`config.mk`:
```
export PLATFORM = asap7
export DESIGN_NAME = fetch_ctrl
export DESIGN_NICKNAME = d
export VERILOG_FILES = /design/src/rtl/fetch_ctrl_pkg.sv /design/src/rtl/fetch_perf_cnt.sv /design/src/rtl/fetch_ctrl.sv
export SDC_FILE = /design/constraint.sdc
export NUM_CORES = 1
export LEC_CHECK = 0
export BUFFER_PORTS_ARGS = -buffer_cell BUFx2_ASAP7_75t_R
export CORE_MARGIN = 1.2
export CORE_UTILIZATION = 45
export CORNER = TC
export DETAILED_ROUTE_END_ITERATION = 8
export PLACE_DENSITY = 0.68
export SYNTH_ARGS = -nofsm -noshare
export SYNTH_HDL_FRONTEND = slang
export SYNTH_SLANG_ARGS = --single-unit
```
`constraint.sdc`:
```
# times in ps, capacitances in fF
create_clock -name clk -period 620 [get_ports clk]
set_clock_uncertainty 20 [all_clocks]
set_input_delay 31 -clock clk [delete_from_list [all_inputs] [get_ports clk]]
set_output_delay 31 -clock clk [all_outputs]
set_load 2 [all_outputs]
```
`src/rtl/fetch_ctrl_pkg.sv`:
```
// fetch_ctrl_pkg: shared state encodings and constants for the fetch stage.
package fetch_ctrl_pkg;

    localparam int INSTR_W = 32;

    localparam logic [INSTR_W-1:0] PC_INC        = 32'd4;
    localparam logic [INSTR_W-1:0] PC_ALIGN_MASK = 32'hFFFF_FFFC;

    typedef enum logic [1:0] {
        S_IDLE     = 2'd0,
        S_FETCH    = 2'd1,
        S_HOLD     = 2'd2,
        S_REDIRECT = 2'd3
    } state_t;

endpackage

```
`src/rtl/fetch_perf_cnt.sv`:
```
// fetch_perf_cnt: wrapping counters of IF/ID loads and redirect cycles.
module fetch_perf_cnt
    import fetch_ctrl_pkg::*;
(
    input  logic               clk,
    input  logic               rst,
    input  logic               i_fetch_inc,
    input  logic               i_flush_inc,
    output logic [INSTR_W-1:0] o_fetch_cnt,
    output logic [INSTR_W-1:0] o_flush_cnt
);

    logic [INSTR_W-1:0] r_fetch_cnt;
    logic [INSTR_W-1:0] r_flush_cnt;

    always_ff @(posedge clk) begin
        if (rst) begin
            r_fetch_cnt <= '0;
            r_flush_cnt <= '0;
        end else begin
            r_fetch_cnt <= i_fetch_inc ? r_fetch_cnt + 1'b1 : r_fetch_cnt;
            r_flush_cnt <= i_flush_inc ? r_flush_cnt + 1'b1 : r_flush_cnt;
        end
    end

    assign o_fetch_cnt = r_fetch_cnt;
    assign o_flush_cnt = r_flush_cnt;

endmodule

```
`src/rtl/fetch_ctrl.sv`:
```
// fetch_ctrl: PC sequencing, IF/ID register and one-entry skid buffer for the fetch stage.
// Optional FETCH_PERF_CNT_EN adds fetch_cnt/flush_cnt performance counters.
module fetch_ctrl
    import fetch_ctrl_pkg::*;
#(
    parameter logic [31:0] RESET_PC = 32'h0000_0000
) (
    input  logic               clk,
    input  logic               rst,
    input  logic               stall,
    input  logic               redirect_valid,
    input  logic [31:0]        redirect_pc,
    output logic               imem_req,
    output logic [31:0]        imem_addr,
    input  logic               imem_ready,
    input  logic [INSTR_W-1:0] imem_rdata,
    output logic               if_valid,
    output logic [31:0]        if_pc,
    output logic [INSTR_W-1:0] if_instr,
    output logic               flush
`ifdef FETCH_PERF_CNT_EN
    ,
    output logic [31:0]        fetch_cnt,
    output logic [31:0]        flush_cnt
`endif
);

    state_t             r_state;
    logic [31:0]        r_pc;
    logic               r_if_valid;
    logic [31:0]        r_if_pc;
    logic [INSTR_W-1:0] r_if_instr;
    logic [31:0]        r_skid_pc;
    logic [INSTR_W-1:0] r_skid_instr;
    logic [31:0]        w_target;
    logic [31:0]        w_pc_next;

    assign w_target  = redirect_pc & PC_ALIGN_MASK;
    assign w_pc_next = r_pc + PC_INC;

    always_ff @(posedge clk) begin
        if (rst) begin
            r_state      <= S_IDLE;
            r_pc         <= RESET_PC;
            r_if_valid   <= 1'b0;
            r_if_pc      <= '0;
            r_if_instr   <= '0;
            r_skid_pc    <= '0;
            r_skid_instr <= '0;
        end else if (redirect_valid) begin
            // redirect outranks stall, memory response and any held word
            r_state      <= S_REDIRECT;
            r_pc         <= w_target;
            r_if_valid   <= 1'b0;
            r_skid_pc    <= '0;
            r_skid_instr <= '0;
        end else begin
            case (r_state)
                S_IDLE:     r_state <= S_FETCH;
                S_REDIRECT: r_state <= S_FETCH;
                S_FETCH: begin
                    if (imem_ready) begin
                        r_pc <= w_pc_next;
                        if (stall) begin
                            r_skid_pc    <= r_pc;
                            r_skid_instr <= imem_rdata;
                            r_state      <= S_HOLD;
                        end else begin
                            r_if_valid <= 1'b1;
                            r_if_pc    <= r_pc;
                            r_if_instr <= imem_rdata;
                        end
                    end else if (!stall) begin
                        r_if_valid <= 1'b0;
                    end
                end
                S_HOLD: begin
                    if (!stall) begin
                        r_if_valid <= 1'b1;
                        r_if_pc    <= r_skid_pc;
                        r_if_instr <= r_skid_instr;
                        r_state    <= S_FETCH;
                    end
                end
                default: r_state <= S_IDLE;
            endcase
        end
    end

    assign imem_req  = (r_state == S_FETCH);
    assign imem_addr = r_pc;
    assign if_valid  = r_if_valid;
    assign if_pc     = r_if_pc;
    assign if_instr  = r_if_instr;
    assign flush     = redirect_valid;

`ifdef FETCH_PERF_CNT_EN
    logic w_if_load;

    assign w_if_load = !redirect_valid && !stall &&
                       ((r_state == S_FETCH && imem_ready) || r_state == S_HOLD);

    fetch_perf_cnt u_perf (
        .clk         (clk),
        .rst         (rst),
        .i_fetch_inc (w_if_load),
        .i_flush_inc (redirect_valid),
        .o_fetch_cnt (fetch_cnt),
        .o_flush_cnt (flush_cnt)
    );
`endif

endmodule

```
==> impl_metrics.env, run 1 <==
export IMPL_clock_sink_count=157
export IMPL_fp_row_count=57
export IMPL_grt_overflow_total=0
export IMPL_area_growth_syn_to_layout_pct=27.8
export IMPL_timing_setup_critical_path_class="flip-flop to flip-flop"
export IMPL_yosys_warns=1
export IMPL_core_um2=242
export IMPL_r2r_end="r_skid_instr[31]"
export IMPL_fraction_of_post_synthesis_cell_area_in_the_top_cell_type_by_area=0.408
export IMPL_die_height_um=18.2
export IMPL_maximum_fanout_along_the_worst_path=120
export IMPL_drive_gt1_frac=0.502
export IMPL_rrSetupSlack_ps=180
export IMPL_timing_critical_path_from_type="flip-flop"
export IMPL_grt_usage=0.0979
export IMPL_cts_tree="built"
export IMPL_postRouteWirelength_um=2660
export IMPL_outcome="completed"
export IMPL_timing_final_crit_share=0.710
export IMPL_dp_slack_ps=219
export IMPL_global_route_wire_length_before_repair_um=4230
export IMPL_antenna_cells_inserted=0
export IMPL_stdcell_count=1275
export IMPL_cts_reportedPaths_clkPinSlew_ps=19
export IMPL_irDropWorstVdd_uv=2420
export IMPL_timing_final_max_slew_violations=0
export IMPL_worst_skew_pair_late_latency_ps=85
export IMPL_fill_cells=1287
export IMPL_avgViaCountPerCell=7.06
export IMPL_worst_r2r_cell_count=7
export IMPL_ios=168
export IMPL_wl_per_cell_um=2.09
export IMPL_portBuffers=161
export IMPL_route_detailed_drc=0
export IMPL_setup_viol=0
export IMPL_drtAntennaViolNets=0
export IMPL_postSynth_asyncResetShare=0
export IMPL_cellLeakagePower_uw=0.128
export IMPL_synth_cell_area_um2=112
export IMPL_worst_hold_path_type="input port to flip-flop"
export IMPL_placedInstanceArea_um2=123
export IMPL_cp_endpoint_kind="flip-flop"
export IMPL_relSlewSlack=0.311
export IMPL_ctsLongestPathBuffers=2
export IMPL_hold_viol_final=0
export IMPL_finalCriticalPeriod_ps=440
export IMPL_start_util=0.464
export IMPL_gpl_final_weighted_congestion=0.554
export IMPL_synth_seq_cells=157
export IMPL_critPathRequiredTime_ps=671
export IMPL_synthTopCellsByArea="DFFHQNx1 41%, OA211x2 14%, AOI211x1 9.8%"
export IMPL_synth_seq_area_share=0.408
export IMPL_setup_slack_ps=180
export IMPL_nets=1217
export IMPL_dp_final_hpwl_um=1670
export IMPL_grt_max_degree=121
export IMPL_initialDrtViolationCount=174
export IMPL_h_tree_depth=4
export IMPL_synth_lib_cells_used_distinct=30
export IMPL_dp_cells=1048
export IMPL_post_cts_setup_buffers=0
export IMPL_max_cap_viol_count=0
export IMPL_critical_path_arrival_ps=491
export IMPL_cts_root_buf="BUFx4"
export IMPL_syn_inst=840
export IMPL_synth_top_cell_by_area="DFFHQNx1"
export IMPL_tns_ps=0
export IMPL_fp_dieArea_um2=331
export IMPL_worst_slew_pin_transition_ps=220
export IMPL_numCtsBuffers=17
export IMPL_timing_rr_start="r_state[0]"
export IMPL_avgSynthCellArea_um2=0.134
export IMPL_dominantRegCellSynth="DFFHQNx1"
export IMPL_first_global_vias=8402
export IMPL_hp_start="rst"
export IMPL_summed_area_of_non_filler_cells_in_the_final_layout_um2=143
export IMPL_unrepaired_setup_endpoints_after_global_routing="false"
export IMPL_routed_via_count=9004
export IMPL_detail_route_first_pass_iterations=6
export IMPL_cellPowerDensity_nw_per_um2=5210
export IMPL_post_layout_total_power_uw=748
export IMPL_max_clock_freq_mhz=2270
export IMPL_fp_dieW_um=18.2
export IMPL_min_delay_worst_endpoint="if_pc[30]"
export IMPL_hold_path_depth=3
critical path, cell delays in order, from the launching register on:
cell	delay [ps]
DFFHQNx1	54
INVx1	20
AND3x1	82
NAND2x1	45
BUFx10	53
NAND2x1	35
OA211x2	32
BUFx2	20
final cells by class:
| cell class | count | area (µm²) | share of cell area |
|---|---|---|---|
| timing repair buffer | 367 | 27.2 | 0.189 |
| multi-input combinational | 498 | 55.8 | 0.389 |
| inverter | 103 | 4.51 | 0.0314 |
| sequential | 157 | 45.8 | 0.319 |
| tie | 4 | 0.175 | 0.00122 |
| tap | 114 | 3.32 | 0.0232 |
| clock inverter | 10 | 1.84 | 0.0128 |
| clock buffer | 22 | 4.91 | 0.0342 |
how the worst max path moves through the flow:
| stage | start | to | cells after the start |
|---|---|---|---|
| 6_report | r_state[0] | r_skid_instr[31] | 7 |
| 5_1_grt | r_state[0] | r_skid_instr[26] | 7 |
| 4_1_cts | r_state[1] | if_instr[16] | 5 |
| 3_5_place_dp | r_state[1] | if_instr[10] | 5 |
| 3_3_place_gp | r_state[1] | if_instr[10] | 5 |
| 2_1_floorplan | imem_addr[7] | imem_addr[26] | 6 |
power by group:
group	internal, µW	switching [µW]
Clock	176	132
Sequential	316	11.9
Combinational	56.0	56.0
Total	548	200
cells in the mapped netlist, types with 3 or more instances:
cell type,n
AND2x2,12
AND3x1,8
AND4x1,4
AO21x1,44
AO32x1,5
AOI211x1,63
AOI21x1,8
BUFx2,77
BUFx6f,3
DFFHQNx1,157
INVx1,103
NAND2x1,107
NOR2x1,9
NOR3x1,4
OA211x2,131
OA21x2,23
OAI21x1,5
OR2x2,6
OR3x1,18
OR4x1,22
OR5x1,11
XNOR2x2,8
cell usage in the layout (no fill, tap or decap), types with 3 or more instances in the layout:
cell type     instances
TIELOx1               4
OR2x2                 6
AO21x1               43
BUFx10               17
NAND2x1             107
INVx3                 3
NOR2x1                9
BUFx2               355
CKINVDCx5p33          4
XNOR2x2               8
AND2x2               12
DFFHQNx1            157
AND4x1                4
AO32x1                5
BUFx24                3
AOI211x1             63
OR3x1                18
OR4x1                22
NOR3x1                4
OR5x1                11
OA211x2             131
OA21x2               23
INVx1               103
BUFx3                 9
AND3x1                8
AOI21x1               8
OAI21x1               5
sequential cells by signal, indices dropped and copies added, names as in the netlist:
name          flops
if_instr         32
r_skid_instr     32
if_pc            30
imem_addr        30
r_skid_pc        30
r_state           2
if_valid          1
metrics by stage:
stage | hold slack (ps) | util
2_1_floorplan | 17.7 | -
3_3_place_gp | 36.9 | 0.507
3_5_place_dp | 37.3 | 0.507
4_1_cts | 0.248 | 0.593
5_1_grt | 1.17 | 0.593
6_report | 1.59 | 0.593
metal layers:
layer | up-vias | wire (µm) | track usage
M3 | 515 | 1260 | 0.193
M2 | 4807 | 1070 | 0.233
M4 | 102 | 253 | 0.0283
M7 | - | 0 | 0
M5 | 0 | 81 | 0.0227
M1 | 3580 | - | -
M6 | 0 | 0 | 0
repair_timing:
action / 4_1_cts / 5_1_grt
endpoints found under the hold margin: 103 / 1
endpoints found under the setup margin: 0 / 0
hold buffers: 194 / 1
gates resized for setup: 0 / 0
kinds of logic (layout without fill, tap and decap cells):
group           count (synthesis)  after routing  share of synthesized area
compound gates                285            285                      0.316
xor+xnor                        8              8                     0.0114
buf+inv                       184            502                     0.0948
flops                         157            157                      0.408
other cells                     1              4                   0.000390
simple gates                  205            205                      0.170
Note: power is estimated with default switching activity, not from simulation.
==> inputs of run 2 (changes only) <==
==> constraint.sdc (replaced) <==
# times in ps, capacitances in fF
create_clock -name clk -period 461 [get_ports clk]
set_clock_uncertainty 20 [all_clocks]
set_input_delay 23.05 -clock clk [delete_from_list [all_inputs] [get_ports clk]]
set_output_delay 23.05 -clock clk [all_outputs]
set_load 2 [all_outputs]
==> impl_metrics.env, run 2 (synthesis results as in run 1) <==
export IMPL_outcome="finished with violations"
export IMPL_failing_checks="max-slew violations"
export IMPL_hold_viol_final=0
export IMPL_post_cts_setup_buffers=0
export IMPL_grt_usage=0.0990
export IMPL_clock_sink_count=157
export IMPL_rrSetupSlack_ps=26
export IMPL_avgViaCountPerCell=7.16
export IMPL_tns_ps=0
export IMPL_post_layout_total_power_uw=1030
export IMPL_critPathRequiredTime_ps=519
export IMPL_dp_final_hpwl_um=1710
export IMPL_timing_critical_path_from_type="flip-flop"
export IMPL_fp_row_count=57
export IMPL_max_clock_freq_mhz=2300
export IMPL_initialDrtViolationCount=193
export IMPL_numCtsBuffers=17
export IMPL_biggest_cell_delay_along_the_critical_path_ps=90
export IMPL_portBuffers=161
export IMPL_cellPowerDensity_nw_per_um2=6990
export IMPL_ios=168
export IMPL_postRouteWirelength_um=2740
export IMPL_max_cap_viol_count=0
export IMPL_nets=1268
export IMPL_unrepaired_setup_endpoints_after_global_routing="false"
export IMPL_worst_skew_pair_late_latency_ps=85
export IMPL_wl_per_cell_um=2.07
export IMPL_worst_hold_path_type="input port to flip-flop"
export IMPL_fp_dieW_um=18.2
export IMPL_timing_final_max_slew_violations=34
export IMPL_min_delay_worst_endpoint="if_instr[16]"
export IMPL_antenna_cells_inserted=0
export IMPL_cp_endpoint_kind="flip-flop"
export IMPL_grt_overflow_total=0
export IMPL_die_height_um=18.2
export IMPL_cts_resized=0
export IMPL_crit_start="r_state[0]"
export IMPL_global_route_wire_length_before_repair_um=4260
export IMPL_finalCriticalPeriod_ps=435
export IMPL_setup_viol=0
export IMPL_worstPathCellList="INVx1 > AND3x1 > NAND2x1 > BUFx10 > OA211x2 > BUFx2"
export IMPL_most_common_layout_cells="403 x BUFx2, 157 x DFFHQNx1, 131 x OA211x2"
export IMPL_maximum_fanout_along_the_worst_path=124
export IMPL_core_um2=242
export IMPL_gpl_final_weighted_congestion=0.554
export IMPL_hp_start="imem_rdata[16]"
export IMPL_r2r_end="r_skid_instr[31]"
export IMPL_routed_via_count=9494
export IMPL_route_detailed_drc=0
export IMPL_worst_slew_pin_transition_ps=351
export IMPL_grt_max_degree=125
export IMPL_worst_r2r_cell_count=6
export IMPL_timing_setup_critical_path_class="flip-flop to flip-flop"
export IMPL_crit_path_top_delay_cell="OA211x2"
export IMPL_cts_hold_buffers=218
export IMPL_critical_path_arrival_ps=492
export IMPL_first_global_vias=8521
export IMPL_drtAntennaViolNets=0
export IMPL_fp_dieArea_um2=331
export IMPL_relSlewSlack=-0.0953
export IMPL_ctsLongestPathBuffers=2
export IMPL_timing_final_crit_share=0.943
export IMPL_cts_tree="built"
export IMPL_detail_route_first_pass_iterations=6
export IMPL_h_tree_depth=4
export IMPL_cellLeakagePower_uw=0.133
export IMPL_drive_gt1_frac=0.523
export IMPL_layout_commonest_cell="BUFx2"
export IMPL_start_util=0.464
export IMPL_area_growth_syn_to_layout_pct=31.2
export IMPL_irDropWorstVdd_uv=3400
export IMPL_timing_rr_start="r_state[0]"
export IMPL_cts_root_buf="BUFx4"
export IMPL_hold_path_depth=6
export IMPL_cts_reportedPaths_clkPinSlew_ps=18
==> run 2: changes by cell type in the layout (fill, tap and decap cells not counted), sizes merged <==
cell     previous run  this run
INV               109       111
CKINVDC             4         2
BUF               389       440
==> run 2: through the flow <==
stage | worst slack [ps] | hold slack, ps | std cells | utilization | cell area [µm²]
after floorplan | 140 | 9.76 | 843 | - | 112
after global placement | 80.1 | 29.8 | 1052 | 0.509 | 123
after detailed placement | 77.4 | 29.4 | 1052 | 0.509 | 123
after CTS | 46.8 | -33.2 | 1302 | 0.602 | 146
after global routing | 23.5 | 1.59 | 1326 | 0.609 | 147
final | 26.2 | 3.06 | 1326 | 0.609 | 147
==> run 2: cell type report <==
cell class	instances	area [µm²]
Clock inverter	10	1.43
Tie cell	4	0.175
Inverter	103	4.51
Multi-Input combinational cell	498	55.8
Timing Repair Buffer	418	31.1
Sequential cell	157	45.8
Clock buffer	22	5.19
Tap cell	114	3.32
Fill cell	1271	94.6
==> run 2: worst max-delay path, delay by kind of cell, from the launching register on <==
| family | cells | cell delay (ps) |
|---|---|---|
| buf+inv | 3 | 89 |
| simple gates | 2 | 47 |
| flops | 1 | 73 |
| compound gates | 1 | 90 |
==> run 2: how the worst max path moves through the flow <==
stage                     slack [ps]               end  depth (start not counted)
after floorplan                  140     imem_addr[26]                          6
after global placement            80         if_pc[27]                          6
after detailed placement          77         if_pc[27]                          6
after CTS                         47         if_pc[27]                          7
after global routing              23       if_instr[0]                          7
final                             26  r_skid_instr[31]                          6
==> run 2: per-layer routing <==
layer | part of all wire | wire, µm | track usage | up-vias
M4 | 0.10 | 274 | 0.0292 | 101
M7 | 0 | 0 | 0 | -
M3 | 0.48 | 1310 | 0.195 | 580
M1 | - | - | - | 3682
M2 | 0.39 | 1070 | 0.234 | 5131
M6 | 0 | 0 | 0 | 0
M5 | 0.035 | 96 | 0.0252 | 0
==> run 2: power by group <==
group          internal, µW  switching, µW
Sequential              425           16.5
Combinational          81.8           77.4
Clock                   253            175
==> inputs of run 3 (changes only) <==
--- a/config.mk
+++ b/config.mk
@@ -10,7 +10,7 @@
 export CORE_UTILIZATION = 45
 export CORNER = TC
 export DETAILED_ROUTE_END_ITERATION = 8
-export PLACE_DENSITY = 0.68
+export PLACE_DENSITY = 0.75
 export SYNTH_ARGS = -nofsm -noshare
 export SYNTH_HDL_FRONTEND = slang
 export SYNTH_SLANG_ARGS = --single-unit
==> impl_metrics.env, run 3 (synthesis results as in run 1) <==
export IMPL_timing_final_max_slew_violations=0
export IMPL_maximum_fanout_along_the_worst_path=62
export IMPL_cellPowerDensity_nw_per_um2=6900
export IMPL_cts_tree="built"
export IMPL_clock_sink_count=157
export IMPL_critical_path_arrival_ps=434
export IMPL_hp_start="redirect_pc[8]"
export IMPL_timing_rr_start="r_state[1]"
export IMPL_timing_setup_critical_path_class="flip-flop to flip-flop"
export IMPL_fp_dieArea_um2=331
export IMPL_biggest_cell_delay_along_the_critical_path_ps=81
export IMPL_wl_per_cell_um=2.09
export IMPL_avgViaCountPerCell=7.13
export IMPL_hold_path_depth=7
export IMPL_grt_max_degree=125
export IMPL_crit_path_top_delay_cell="OR3x1"
export IMPL_dp_final_hpwl_um=1680
export IMPL_max_clock_freq_mhz=2560
export IMPL_max_cap_viol_count=0
export IMPL_timing_critical_path_from_type="flip-flop"
export IMPL_h_tree_depth=4
export IMPL_die_height_um=18.2
export IMPL_route_detailed_drc=0
export IMPL_cellLeakagePower_uw=0.132
export IMPL_cts_resized=0
export IMPL_ios=168
export IMPL_postRouteWirelength_um=2770
export IMPL_nets=1267
export IMPL_irDropWorstVdd_uv=2580
export IMPL_numCtsBuffers=17
export IMPL_grt_overflow_total=0
export IMPL_layout_area_seq_um2=45.8
export IMPL_antenna_cells_inserted=0
export IMPL_finalCriticalPeriod_ps=391
export IMPL_global_route_wire_length_before_repair_um=4300
export IMPL_worst_hold_path_type="input port to flip-flop"
export IMPL_detail_route_first_pass_iterations=3
export IMPL_tns_ps=0
export IMPL_outcome="completed"
export IMPL_grt_usage=0.0998
export IMPL_critPathRequiredTime_ps=504
export IMPL_worst_r2r_cell_count=6
export IMPL_critical_path_buf_inv_count=2
export IMPL_start_util=0.464
export IMPL_routed_via_count=9447
export IMPL_worst_slew_pin_transition_ps=214
export IMPL_drtAntennaViolNets=0
export IMPL_ctsLongestPathBuffers=2
export IMPL_worst_skew_pair_late_latency_ps=85
export IMPL_relSlewSlack=0.332
export IMPL_min_delay_worst_endpoint="imem_addr[8]"
export IMPL_unrepaired_setup_endpoints_after_global_routing="false"
export IMPL_r2r_end="if_instr[27]"
export IMPL_fill_cells=1217
export IMPL_core_um2=242
export IMPL_worstPathCellList="INVx1 > OR3x1 > AOI21x1 > BUFx3 > OA211x2 > AOI211x1"
export IMPL_fp_row_count=57
export IMPL_fp_dieW_um=18.2
export IMPL_most_common_layout_cells="403 x BUFx2, 157 x DFFHQNx1, 131 x OA211x2"
export IMPL_portBuffers=161
export IMPL_first_global_vias=8755
export IMPL_cts_reportedPaths_clkPinSlew_ps=17
export IMPL_layout_commonest_cell="BUFx2"
export IMPL_timing_final_crit_share=0.848
export IMPL_cts_root_buf="BUFx4"
export IMPL_multi_input_area_um2=55.8
export IMPL_hold_viol_final=0
export IMPL_critical_path_top_delay_family="compound AO/OA/AOI/OAI gates"
export IMPL_gpl_final_weighted_congestion=0.560
export IMPL_setup_viol=0
export IMPL_initialDrtViolationCount=243
export IMPL_cp_endpoint_kind="flip-flop"
export IMPL_drive_gt1_frac=0.523
export IMPL_area_growth_syn_to_layout_pct=31.1
export IMPL_rrSetupSlack_ps=70
export IMPL_whs_ps=3.34
## run 3: cell types whose count changed in the layout (fill, tap and decap cells not counted), sizes merged
cell / previous run / this run
BUF: 440 / 439
CKINVDC: 2 / 3
INV: 111 / 110
## run 3: layer usage
layer / vias to the layer above / routed length (µm) / GRT usage
M1: 3680 / - / -
M2: 5038 / 1030 / 0.224
M3: 624 / 1370 / 0.208
M4: 105 / 289 / 0.0278
M5: 0 / 84 / 0.0248
M6: 0 / 0 / 0
M7: - / 0 / 0
## run 3: where the power goes
group | internal, µW | switching [µW]
clock | 238 | 177
combinational | 81.1 | 78.0
sequential | 425 | 16.2
## run 3: how the worst max path moves through the flow
stage          cells after the start            end  slack (ps)          from
5_1_grt                            6   if_instr[25]          59    r_state[1]
3_5_place_dp                       6      if_pc[28]          84    r_state[1]
2_1_floorplan                      6  imem_addr[26]         140  imem_addr[7]
3_3_place_gp                       6      if_pc[28]          86    r_state[1]
6_report                           6   if_instr[27]          70    r_state[1]
4_1_cts                            6   if_instr[30]          78    r_state[1]
## run 3: worst min-delay path, cell delays in order
cell     delay, ps
BUFx2           15
BUFx2           17
BUFx2           17
NAND2x1          8
BUFx2           16
OA21x2          17
NOR2x1           8
## run 3: final cells by class
cell class              instances  share of cell area
clock buffers                  22              0.0334
clock inverters                10              0.0113
well taps                     114              0.0226
repair buffers                417               0.211
inverters                     103              0.0306
flip-flops and latches        157               0.311
tie cells                       4             0.00119
multi-input cells             498               0.379
## run 3: repair_timing
action,CTS,global route
endpoints found under the hold margin,105,20
hold buffers,217,26
setup buffers,0,0
endpoints found under the setup margin,0,0
## run 3: stage by stage
stage                     cells  power [µW]  utilization  cell area [µm²]  worst slack [ps]
after CTS                  1299        1010        0.601              145              77.9
after detailed placement   1050         581        0.508              123              84.1
final                      1325        1020        0.609              147              70.1
after global placement     1050         580        0.508              123              86.2
after floorplan             843         545            -              112               140
after global routing       1325        1040        0.609              147              59.4
